### config.mk
export PLATFORM = ihp-sg13g2
export DESIGN_NAME = mem_copy_dma
export DESIGN_NICKNAME = d
export VERILOG_FILES = /design/src/rtl/mem_pkg.sv /design/src/rtl/addr_counter.sv /design/src/rtl/mem_copy_dma.sv
export SDC_FILE = /design/constraint.sdc
export NUM_CORES = 1
export LEC_CHECK = 0
export BUFFER_PORTS_ARGS = -buffer_cell sg13g2_buf_2
export CORE_MARGIN = 20
export CORE_UTILIZATION = 30
export DETAILED_ROUTE_END_ITERATION = 7
export SYNTH_ARGS = -nofsm -noshare
export SYNTH_HDL_FRONTEND = slang
export SYNTH_SLANG_ARGS = --single-unit
### constraint.sdc
create_clock -name clk -period 1 [get_ports clk]
set_input_delay 0.2 -clock clk [delete_from_list [all_inputs] [get_ports clk]]
set_output_delay 0.2 -clock clk [all_outputs]
set_load 0.005 [all_outputs]
### src/rtl/mem_pkg.sv
// Shared types for the mem_copy_dma block copy engine.
// Holds default widths, the engine state enum and the length type.
package mem_pkg;

    localparam int MEM_ADDR_WIDTH = 11;
    localparam int MEM_DATA_WIDTH = 16;

    typedef enum logic [1:0] {
        IDLE,
        READ,
        WRITE,
        DONE
    } state_t;

    typedef logic [MEM_ADDR_WIDTH:0] len_t;

endpackage

### src/rtl/addr_counter.sv
// Loadable word-address pointer for mem_copy_dma.
// Increments modulo 2**W, so the top address wraps to zero.
module addr_counter #(
    parameter int W = 11
) (
    input  logic         clk,
    input  logic         rst_n,
    input  logic         load,
    input  logic         inc,
    input  logic [W-1:0] load_value,
    output logic [W-1:0] count
);

    always_ff @(posedge clk) begin
        if (!rst_n) begin
            count <= '0;
        end else if (load) begin
            count <= load_value;
        end else if (inc) begin
            count <= count + 1'b1;
        end
    end

endmodule

### src/rtl/mem_copy_dma.sv
// Ascending block copy engine driving a single-port async-read memory.
// Define MEM_COPY_DMA_FILL_EN to add the fill_mode/fill_value pattern fill.
module mem_copy_dma
    import mem_pkg::*;
#(
    parameter int ADDR_WIDTH = MEM_ADDR_WIDTH,
    parameter int DATA_WIDTH = MEM_DATA_WIDTH
) (
    input  logic                  clk,
    input  logic                  rst_n,
    input  logic                  start,
    input  logic [ADDR_WIDTH-1:0] src_addr,
    input  logic [ADDR_WIDTH-1:0] dst_addr,
    input  logic [ADDR_WIDTH:0]   length,
    output logic                  busy,
    output logic                  done,
    output logic [ADDR_WIDTH-1:0] mem_address,
    output logic                  mem_write_en,
    output logic [DATA_WIDTH-1:0] mem_data_out,
    input  logic [DATA_WIDTH-1:0] mem_read_data
`ifdef MEM_COPY_DMA_FILL_EN
    ,
    input  logic                  fill_mode,
    input  logic [DATA_WIDTH-1:0] fill_value
`endif
);

    state_t state, state_nxt;

    logic [ADDR_WIDTH-1:0] src_ptr;
    logic [ADDR_WIDTH-1:0] dst_ptr;
    logic [ADDR_WIDTH:0]   remaining;
    logic [DATA_WIDTH-1:0] data_reg;
    logic                  fill_q;
    logic                  fill_in;
    logic [DATA_WIDTH-1:0] fill_data;
    logic                  accept;
    logic                  last_word;

`ifdef MEM_COPY_DMA_FILL_EN
    assign fill_in   = fill_mode;
    assign fill_data = fill_value;
`else
    assign fill_in   = 1'b0;
    assign fill_data = '0;
`endif

    assign accept    = (state == IDLE) && start;
    assign last_word = (remaining == (ADDR_WIDTH+1)'(1));

    always_ff @(posedge clk) begin
        if (!rst_n) begin
            state <= IDLE;
        end else begin
            state <= state_nxt;
        end
    end

    always_comb begin
        state_nxt = state;
        unique case (state)
            IDLE: begin
                if (start) begin
                    if (length == '0) begin
                        state_nxt = DONE;
                    end else if (fill_in) begin
                        state_nxt = WRITE;
                    end else begin
                        state_nxt = READ;
                    end
                end
            end
            READ: state_nxt = WRITE;
            WRITE: begin
                if (last_word) begin
                    state_nxt = DONE;
                end else if (fill_q) begin
                    state_nxt = WRITE;
                end else begin
                    state_nxt = READ;
                end
            end
            DONE: state_nxt = IDLE;
            default: state_nxt = IDLE;
        endcase
    end

    addr_counter #(.W(ADDR_WIDTH)) u_src_cnt (
        .clk        (clk),
        .rst_n      (rst_n),
        .load       (accept),
        .inc        (state == WRITE),
        .load_value (src_addr),
        .count      (src_ptr)
    );

    addr_counter #(.W(ADDR_WIDTH)) u_dst_cnt (
        .clk        (clk),
        .rst_n      (rst_n),
        .load       (accept),
        .inc        (state == WRITE),
        .load_value (dst_addr),
        .count      (dst_ptr)
    );

    // In fill mode data_reg holds the pattern and is never reloaded.
    always_ff @(posedge clk) begin
        if (!rst_n) begin
            remaining <= '0;
            data_reg  <= '0;
            fill_q    <= 1'b0;
        end else if (accept) begin
            remaining <= length;
            data_reg  <= fill_data;
            fill_q    <= fill_in;
        end else if (state == READ) begin
            data_reg  <= mem_read_data;
        end else if (state == WRITE) begin
            remaining <= remaining - 1'b1;
        end
    end

    assign busy         = (state == READ) || (state == WRITE);
    assign done         = (state == DONE);
    assign mem_write_en = (state == WRITE);
    assign mem_data_out = (state == WRITE) ? data_reg : '0;

    always_comb begin
        mem_address = '0;
        if (state == READ) begin
            mem_address = src_ptr;
        end else if (state == WRITE) begin
            mem_address = dst_ptr;
        end
    end

endmodule
## Word-level counts from Yosys, hierarchy flattened

Cells that the tools add are included.

| cells by class | value |
|---|---|
| add/subtract/negate cells | 3 |
| multiply operators | 0 |
| divide/modulo/power cells | 0 |
| magnitude comparators | 0 |
| equality and inequality tests | 6 |
| shift operators | 0 |
| multiplexer cells | 14 |
| bitwise operators | 1 |
| reduce and logical (&&, ||, !) cells | 7 |

Operators with widths:

| kind | number |
|---|---|
| 2-to-1 mux 11 bit | 6 |
| 2-to-1 mux 12 bit | 3 |
| adder 11 x 1 -> 11 bit, second input constant | 2 |
| 2-to-1 mux 16 bit | 1 |
| equality test 12 x 1 -> 1 bit, second input constant | 1 |
| logical NOT 12 bit | 1 |
| subtractor 12 x 1 -> 12 bit, second input constant | 1 |
| case mux 2 bit (4 select lines) | 1 |
| 2-to-1 mux 2 bit | 3 |
| equality test 2 bit, second input constant | 2 |
| != test 2 bit, second input constant | 2 |
| equality test 2 x 1 -> 1 bit, second input constant | 1 |
| logical NOT 2 bit | 1 |
| AND reduction 2 bit | 1 |
| nonzero test 2 bit | 1 |
| OR reduction 2 bit | 1 |
| logical AND 1 bit | 1 |
| logical OR 1 bit | 1 |
| inverter 1 bit | 1 |

| word-level totals | value |
|---|---|
| register bits | 52 |
| latch bits | 0 |
| memory bits (writable) | 0 |
| ROM bits | 0 |
| bits of input ports | 53 |
| output and inout port bits | 30 |
| memories kept | 0 |

## Depth between registers and ports, before layout

Gate-level depths: netlist (run 1).

| logic depth | value |
|---|---|
| word-level depth | 4 |
| gate-level depth with buffers | 7 |

## Modules after synthesis

From an unflattened synthesis (run 1), not the netlist that was laid out.

| second synthesis, totals | value |
|---|---|
| cells, all modules | 359 |
| area total of the unflattened synthesis | 5386.4 µm² |

Modules (own cells, without submodules):

| module | times used | cells each | area an instance (µm²) | seq. area each (µm²) |
|---|---|---|---|---|
| mem_copy_dma | 1 | 221 | 3198.2 | 1469.7 |
| addr_counter | 2 | 69 | 1094.1 | 538.9 |

## Least setup slack after synthesis (run 1)

No wires, ideal clock.

| timing path | value |
|---|---|
| path kind | register to register |
| start point | reg state[1] |
| end point | reg remaining[10] |
| library setup time | 126 ps |
| arrival | 898 ps |
| required time | 874 ps |
| setup slack | -24 ps |
| cell stages (with the launch flop) | 7 |
| buffers on the path | 2 |
| period minus slack after synthesis | 1024 ps |
| cell sequence | dfrbpq_1 buf_16 or2_2 nor2_2 buf_8 a22oi_1 a21oi_2 |

| on the way | value |
|---|---|
| cells in the longest elaborated chain, start to end | 4 |
| elaborated cells on any way between the ends | 8 |
| classes of those cells | eq/ne: 3; mux: 1; reduce/logical: 4 |

RTL lines:

| element | RTL line | text |
|---|---|---|
| from (decl) | mem_copy_dma.sv:28 | `state_t state, state_nxt;` |
| from (signal assigned) | mem_copy_dma.sv:55 | `state <= state_nxt;` |
| logical NOT 2 bit | mem_copy_dma.sv:48 | `assign accept = (state == IDLE) && start;` |
| logical AND 1 bit | mem_copy_dma.sv:48 |  |
| != test 2 bit (no line) / nonzero test 2 bit (equally long branches) | -- |  |
| AND reduction 2 bit (no line) | -- |  |
| to (signal assigned) | mem_copy_dma.sv:113 | `remaining <= length;` |
| to (signal assigned) | mem_copy_dma.sv:119 | `remaining <= remaining - 1'b1;` |
| to (decl) | mem_copy_dma.sv:32 | `logic [ADDR_WIDTH:0] remaining;` |

Parallel ways exist; a longest one is shown, timed or not.
A chain may end at the register's enable or synchronous reset.

## Worst setup path after layout (run 1)

| timing path | value |
|---|---|
| start point | reg state[0] |
| end point | out mem_data_out[11] |

| on the way | value |
|---|---|
| cells in the longest elaborated chain, start to end | 2 |

RTL lines:

| element | RTL line | text |
|---|---|---|
| equality test 2 bit | mem_copy_dma.sv:126 | `assign mem_data_out = (state == WRITE) ? data_reg : '0;` |
| 2-to-1 mux 16 bit | mem_copy_dma.sv:126 |  |
| to (decl) | mem_copy_dma.sv:19 | `output logic [DATA_WIDTH-1:0] mem_data_out,` |

Every way passes these cells.

==> impl_metrics.yaml, run 1 <==
finish:
  final-seq-area_um2: 2550
  nFillCells: 1194
  nets: 661
  layout.cells.non_filler: 613
  antenna-diode-count: 0
  largest_reg_flops: 16
  layout-drive-gt1-share_pct: 27.7
  multiInputGateArea_um2: 2900
  area_growth_syn_to_layout_pct: 42.0
  fin_area_um2: 8240
  utilization_pct: 43.6
timing:
  tightestPinTransition_ps: 191
  fin_crit_sh_pct: 110
  finalSetupViolCount: 46
  rsz0062_at_grt: "yes"
  slew_viol_final: 0
  fanout_violations: 0
  finalSetupTns_ps: -2480
  fin_skew_ps: 4.98
  fmax_mhz: 907
  report.final.hold_viol_count: 0
  fin_crit_ps: 1100
  setup_slack_ps: -103
  slew-limit-headroom_pct: 92.4
yosys:
  synth_cells: 386
  synth_comb_area_leader: "simple AND/OR/NAND/NOR gates"
  ys_seq_area_share_pct: 43.9
  synth_top_cell_area_share_pct: 43.9
  synth-simple-area-share_pct: 27.3
  yosysWarnings: 1
  ys_types: 34
  syn_area_per_cell_um2: 15.0
  ys_seq_elements: 52
  synthTopCellsByCount: "dfrbpq_1 (52), a21oi_1 (49), nand2_1 (39), a22oi_1 (26), nor2_1 (25)"
  synth_ff_type: "dfrbpq_1"
  synth.area.top_cells: "dfrbpq_1 (44%), a21oi_1 (7.7%), nand2_1 (4.9%)"
  synth-xor-area-share_pct: 0.250
  muxShareOfSynthArea_pct: 0.313
  synthesis.area_um2: 5800
  synth-compound-area-share_pct: 20.0
  synth_top_cell_by_area: "dfrbpq_1"
  synth.most_common_cell: "dfrbpq_1"
routing:
  wirelength_um: 15100
  wl_metal2_um: 8600
  wire_per_inst_um: 24.7
  drt-pass1-iter-count: 4
  drt_iter0_markers: 117
  metal3_length_um: 5890
  vias: 3418
  vias_per_cell: 5.58
  final_antenna_net_count: 0
  drc: 0
  metal4_wirelength_um: 590
global_routing:
  grt_pass1_wl_um: 22800
  grt-ovfl-total: 0
  grt_max_degree: 9
  antenna_found_initial: 0
  first_global_vias: 3450
  grtUsageTotal_pct: 6.32
critical_path:
  cpPeakStageDelay_ps: 190
  timing.rr.end: "remaining[8]"
  crit_fanout: 8
  crit_type: "register to output port"
  cpMaxStageDelayCell: "dfrbpq_2"
  arrival_ps: 900
  critPathRequiredTime_ps: 800
  rr_startpoint: "state[0]"
  r2r_cells: 8
  cp-end-kind: "output port"
  r2r_slack_ps: -80
  startpoint_type: "register"
  cp-endpoint: "mem_data_out[11]"
  crit_chain: "nand2b_2 -> inv_4 -> buf_16 -> buf_16 -> and2_1 -> buf_2"
  startpoint: "state[0]"
  cpMostUsedCell: "buf_16"
worst_hold_path:
  min_path_type: "input port to register"
power:
  power.density_nw_per_um2: 608
  p_leak_uw: 0.709
  vdd_drop_max_mv: 15.7
floorplanning:
  initial_core_util_pct: 30.7
  num_rows: 36
  core-area_um2: 18900
  die_area_um2: 32100
  die_h_um: 179
  pin_count: 83
  die_x_um: 179
  nWellTaps: 0
clocking:
  worstSkewPairLatency_ps: 180
  postCtsHoldBufs: 0
  cts_buffers: 9
  cts-htree-levels: 3
  root_buffer: "buf_8"
  cts_tree: "done"
  cts_max_path_buffers: 2
  clk_pin_slew_worst_paths_ps: 30
  clock-sinks: 52
outcome:
  violations: "negative setup slack"
  outcome: "finished, violations left"
job:
  maxCapViolCount: 0
placed_design:
  place_area_um2: 7350
  port_buffers: 82
  gp_congestion: 0.503
  hpwl_um: 11900
  placed_cells: 576
  pre_cts_slack_ps: -27.1
## cells in the final DEF (no fill, tap or decap), types with 7 or more instances in the layout
cell,count
nor3_1,11
buf_1,62
a22oi_1,26
buf_2,95
and2_1,23
nand2_1,36
nor3_2,7
tiehi,52
buf_8,30
nand3_1,11
inv_1,26
nor4_2,7
dfrbpq_1,50
a21oi_1,48
o21ai_1,21
a221oi_1,10
buf_4,9
nor2_1,23
nand3b_1,11
## report_power, final
group | internal, uW | switching [uW] | total [uW]
Sequential | 2960 | 56.8 | 3020
Combinational | 358 | 377 | 735
Clock | 709 | 545 | 1250
Total | 4030 | 978 | 5010
## metal layers
metal,part of all wire (%),track usage [%],up-vias
Metal3,39,9.35,93
Metal5,0.28,0,-
Metal2,57,16.8,1499
Metal1,-,-,1823
Metal4,3.9,0,3
## critical path: cells and delay by family (launching register included)
kind | cells | cell delay, ps
buffers and inverters | 4 | 330
DFF | 1 | 190
and+or+nand+nor | 2 | 210
## kinds of logic (layout without fill, tap and decap cells)
| logic type | after synthesis | after routing |
|---|---|---|
| AO/OA/AOI/OAI | 113 | 113 |
| XOR/XNOR | 1 | 1 |
| buffers and inverters | 50 | 226 |
| flip-flops | 52 | 52 |
| multiplexers | 1 | 1 |
| other | 1 | 52 |
| AND/OR/NAND/NOR | 168 | 168 |
## worst min path at each step
stage          cells after the start     endpoint        startpoint
2_1_floorplan                      2  data_reg[0]       data_reg[0]
3_3_place_gp                       2  data_reg[4]       data_reg[4]
3_5_place_dp                       2  data_reg[7]       data_reg[7]
4_1_cts                            3  data_reg[7]  mem_read_data[7]
5_1_grt                            3  data_reg[4]  mem_read_data[4]
6_report                           3  data_reg[8]  mem_read_data[8]
## stage by stage
| step | hold slack (ps) | power (uW) |
|---|---|---|
| 2_1_floorplan | 276 | 3390 |
| 3_3_place_gp | 285 | 3650 |
| 3_5_place_dp | 289 | 3660 |
| 4_1_cts | 177 | 4980 |
| 5_1_grt | 172 | 5210 |
| 6_report | 189 | 5010 |
## layout make-up
cell class                 count  area share, %
tie                           52           4.58
clock inverter                 4          0.264
clock buffer                  12           2.84
multi-input combinational    283           35.2
inverter                      24           1.81
timing repair buffer         186           24.4
sequential                    52           31.0
## timing repair
item,CTS,global route
setup buffers,13,12
cloned,0,0
resized for setup,30,39
pin swaps,13,14
endpoints found under the setup margin,46,79
Note: power is estimated with default switching activity, not from simulation.
==> run 2: changes to the inputs <==
--- a/config.mk
+++ b/config.mk
@@ -9,6 +9,7 @@
 export CORE_MARGIN = 20
 export CORE_UTILIZATION = 30
 export DETAILED_ROUTE_END_ITERATION = 7
+export REMOVE_ABC_BUFFERS = 1
 export SYNTH_ARGS = -nofsm -noshare
 export SYNTH_HDL_FRONTEND = slang
 export SYNTH_SLANG_ARGS = --single-unit
==> impl_metrics.yaml, run 2 (same netlist as run 1, synthesis figures left out) <==
finish:
  largest_reg_flops: 16
  antenna-diode-count: 0
  final_common_cell: "buf_2"
  nets: 677
  layout_common_cells: "buf_2 (105), buf_1 (54), tiehi (52)"
  utilization_pct: 47.2
  area_growth_syn_to_layout_pct: 53.7
  layout-drive-gt1-share_pct: 34.3
  fin_area_um2: 8920
clocking:
  cts_max_path_buffers: 2
  clock-sinks: 52
  root_buffer: "buf_8"
  cts-htree-levels: 3
  worstSkewPairLatency_ps: 180
  cts_buffers: 9
  cts_tree: "done"
  clk_pin_slew_worst_paths_ps: 30
placed_design:
  hpwl_um: 12100
  pre_cts_slack_ps: -62.9
  place_area_um2: 7480
  port_buffers: 82
  gp_congestion: 0.506
timing:
  fanout_violations: 0
  fmax_mhz: 859
  finalSetupTns_ps: -5390
  slew-limit-headroom_pct: 92.9
  setup_slack_ps: -165
  fin_crit_ps: 1160
  finalSetupViolCount: 71
  rsz0062_at_grt: "yes"
  fin_skew_ps: 3.84
  fin_crit_sh_pct: 116
  tightestPinTransition_ps: 179
  report.final.hold_viol_count: 0
  slew_viol_final: 0
routing:
  drt_iter0_markers: 218
  wirelength_um: 15900
  drt-pass1-iter-count: 6
  drc: 0
  vias_per_cell: 5.77
  vias: 3609
  wire_per_inst_um: 25.4
  final_antenna_net_count: 0
power:
  vdd_drop_max_mv: 5.74
  p_leak_uw: 0.688
  power_uw: 5100
  power.density_nw_per_um2: 572
critical_path:
  crit_type: "register to register"
  rr_startpoint: "state[1]"
  crit_fanout: 6
  startpoint_type: "register"
  cp-end-kind: "register"
  cp-endpoint: "u_dst_cnt.count[8]"
  arrival_ps: 1210
  timing.rr.end: "u_dst_cnt.count[8]"
  r2r_cells: 8
  r2r_slack_ps: -160
  critPathRequiredTime_ps: 1050
  startpoint: "state[1]"
worst_hold_path:
  min_path_type: "input port to register"
global_routing:
  grt_pass1_wl_um: 24100
  grt_max_degree: 9
  antenna_found_initial: 0
  first_global_vias: 3696
  grtUsageTotal_pct: 6.65
  grt-ovfl-total: 0
outcome:
  outcome: "finished, violations left"
  violations: "negative setup slack"
floorplanning:
  nWellTaps: 0
  die_x_um: 179
  die_h_um: 179
  core-area_um2: 18900
  initial_core_util_pct: 30.7
  pin_count: 83
  die_area_um2: 32100
  num_rows: 36
job:
  maxCapViolCount: 0
==> run 2: changes by cell type in the layout (fill, tap and decap cells not counted), moves of 3 or more <==
cell,previous run,this run
buf_16,2,13
a21oi_1,48,38
a21oi_2,6,16
buf_2,95,105
nand2_1,36,26
nand2_2,3,13
buf_1,62,54
buf_4,9,3
buf_8,30,36
nor2_1,23,20
nor2_2,5,8
==> run 2: worst min path at each step <==
stage | slack, ps | start | depth (start not counted) | end
CTS | 170 | mem_read_data[11] | 3 | data_reg[11]
floorplan | 280 | data_reg[0] | 2 | data_reg[0]
detailed placement | 290 | data_reg[15] | 2 | data_reg[15]
global route | 170 | mem_read_data[1] | 3 | data_reg[1]
global placement | 280 | data_reg[11] | 2 | data_reg[11]
finish | 180 | mem_read_data[4] | 3 | data_reg[4]
==> run 2: stage by stage <==
step / cells / hold WS [ps]
4_1_cts: 609 / 170
3_3_place_gp: 587 / 284
6_report: 626 / 184
5_1_grt: 626 / 169
3_5_place_dp: 587 / 289
2_1_floorplan: 411 / 277
==> run 2: timing repair <==
item / 4_1_cts / 5_1_grt
hold buffers: 0 / 0
pin swaps: 42 / 45
setup buffers: 10 / 17
gates cloned: 0 / 0
gates resized for setup: 64 / 64
setup endpoints to repair: 57 / 80
==> run 2: cell type report <==
type | instances | area (um2)
Fill cell | 1118 | 9960
Multi-Input combinational cell | 283 | 3000
Timing Repair Buffer | 202 | 2610
Sequential cell | 52 | 2550
Tie cell | 52 | 377
Clock buffer | 9 | 212
Inverter | 24 | 138
Clock inverter | 4 | 21.8
==> run 2: where the power goes <==
group	internal, uW	total (uW)	switching (uW)
Sequential	2960	3020	55.3
Clock	675	1210	534
Combinational	456	877	421
Total	4090	5100	1010
==> run 2: critical path: stages, from the launching register on <==
cell	delay, ps
dfrbpq_2	210
buf_8	90
buf_2	80
buf_8	80
nor2_2	70
nand2_2	130
buf_8	120
a221oi_1	170
a21oi_1	90
==> run 2: layer usage <==
metal	global-route usage, %	up-vias	wire [um]
Metal1	-	1856	-
Metal2	17.4	1613	8400
Metal3	9.80	140	6540
Metal4	0.286	0	958
Metal5	0	-	0
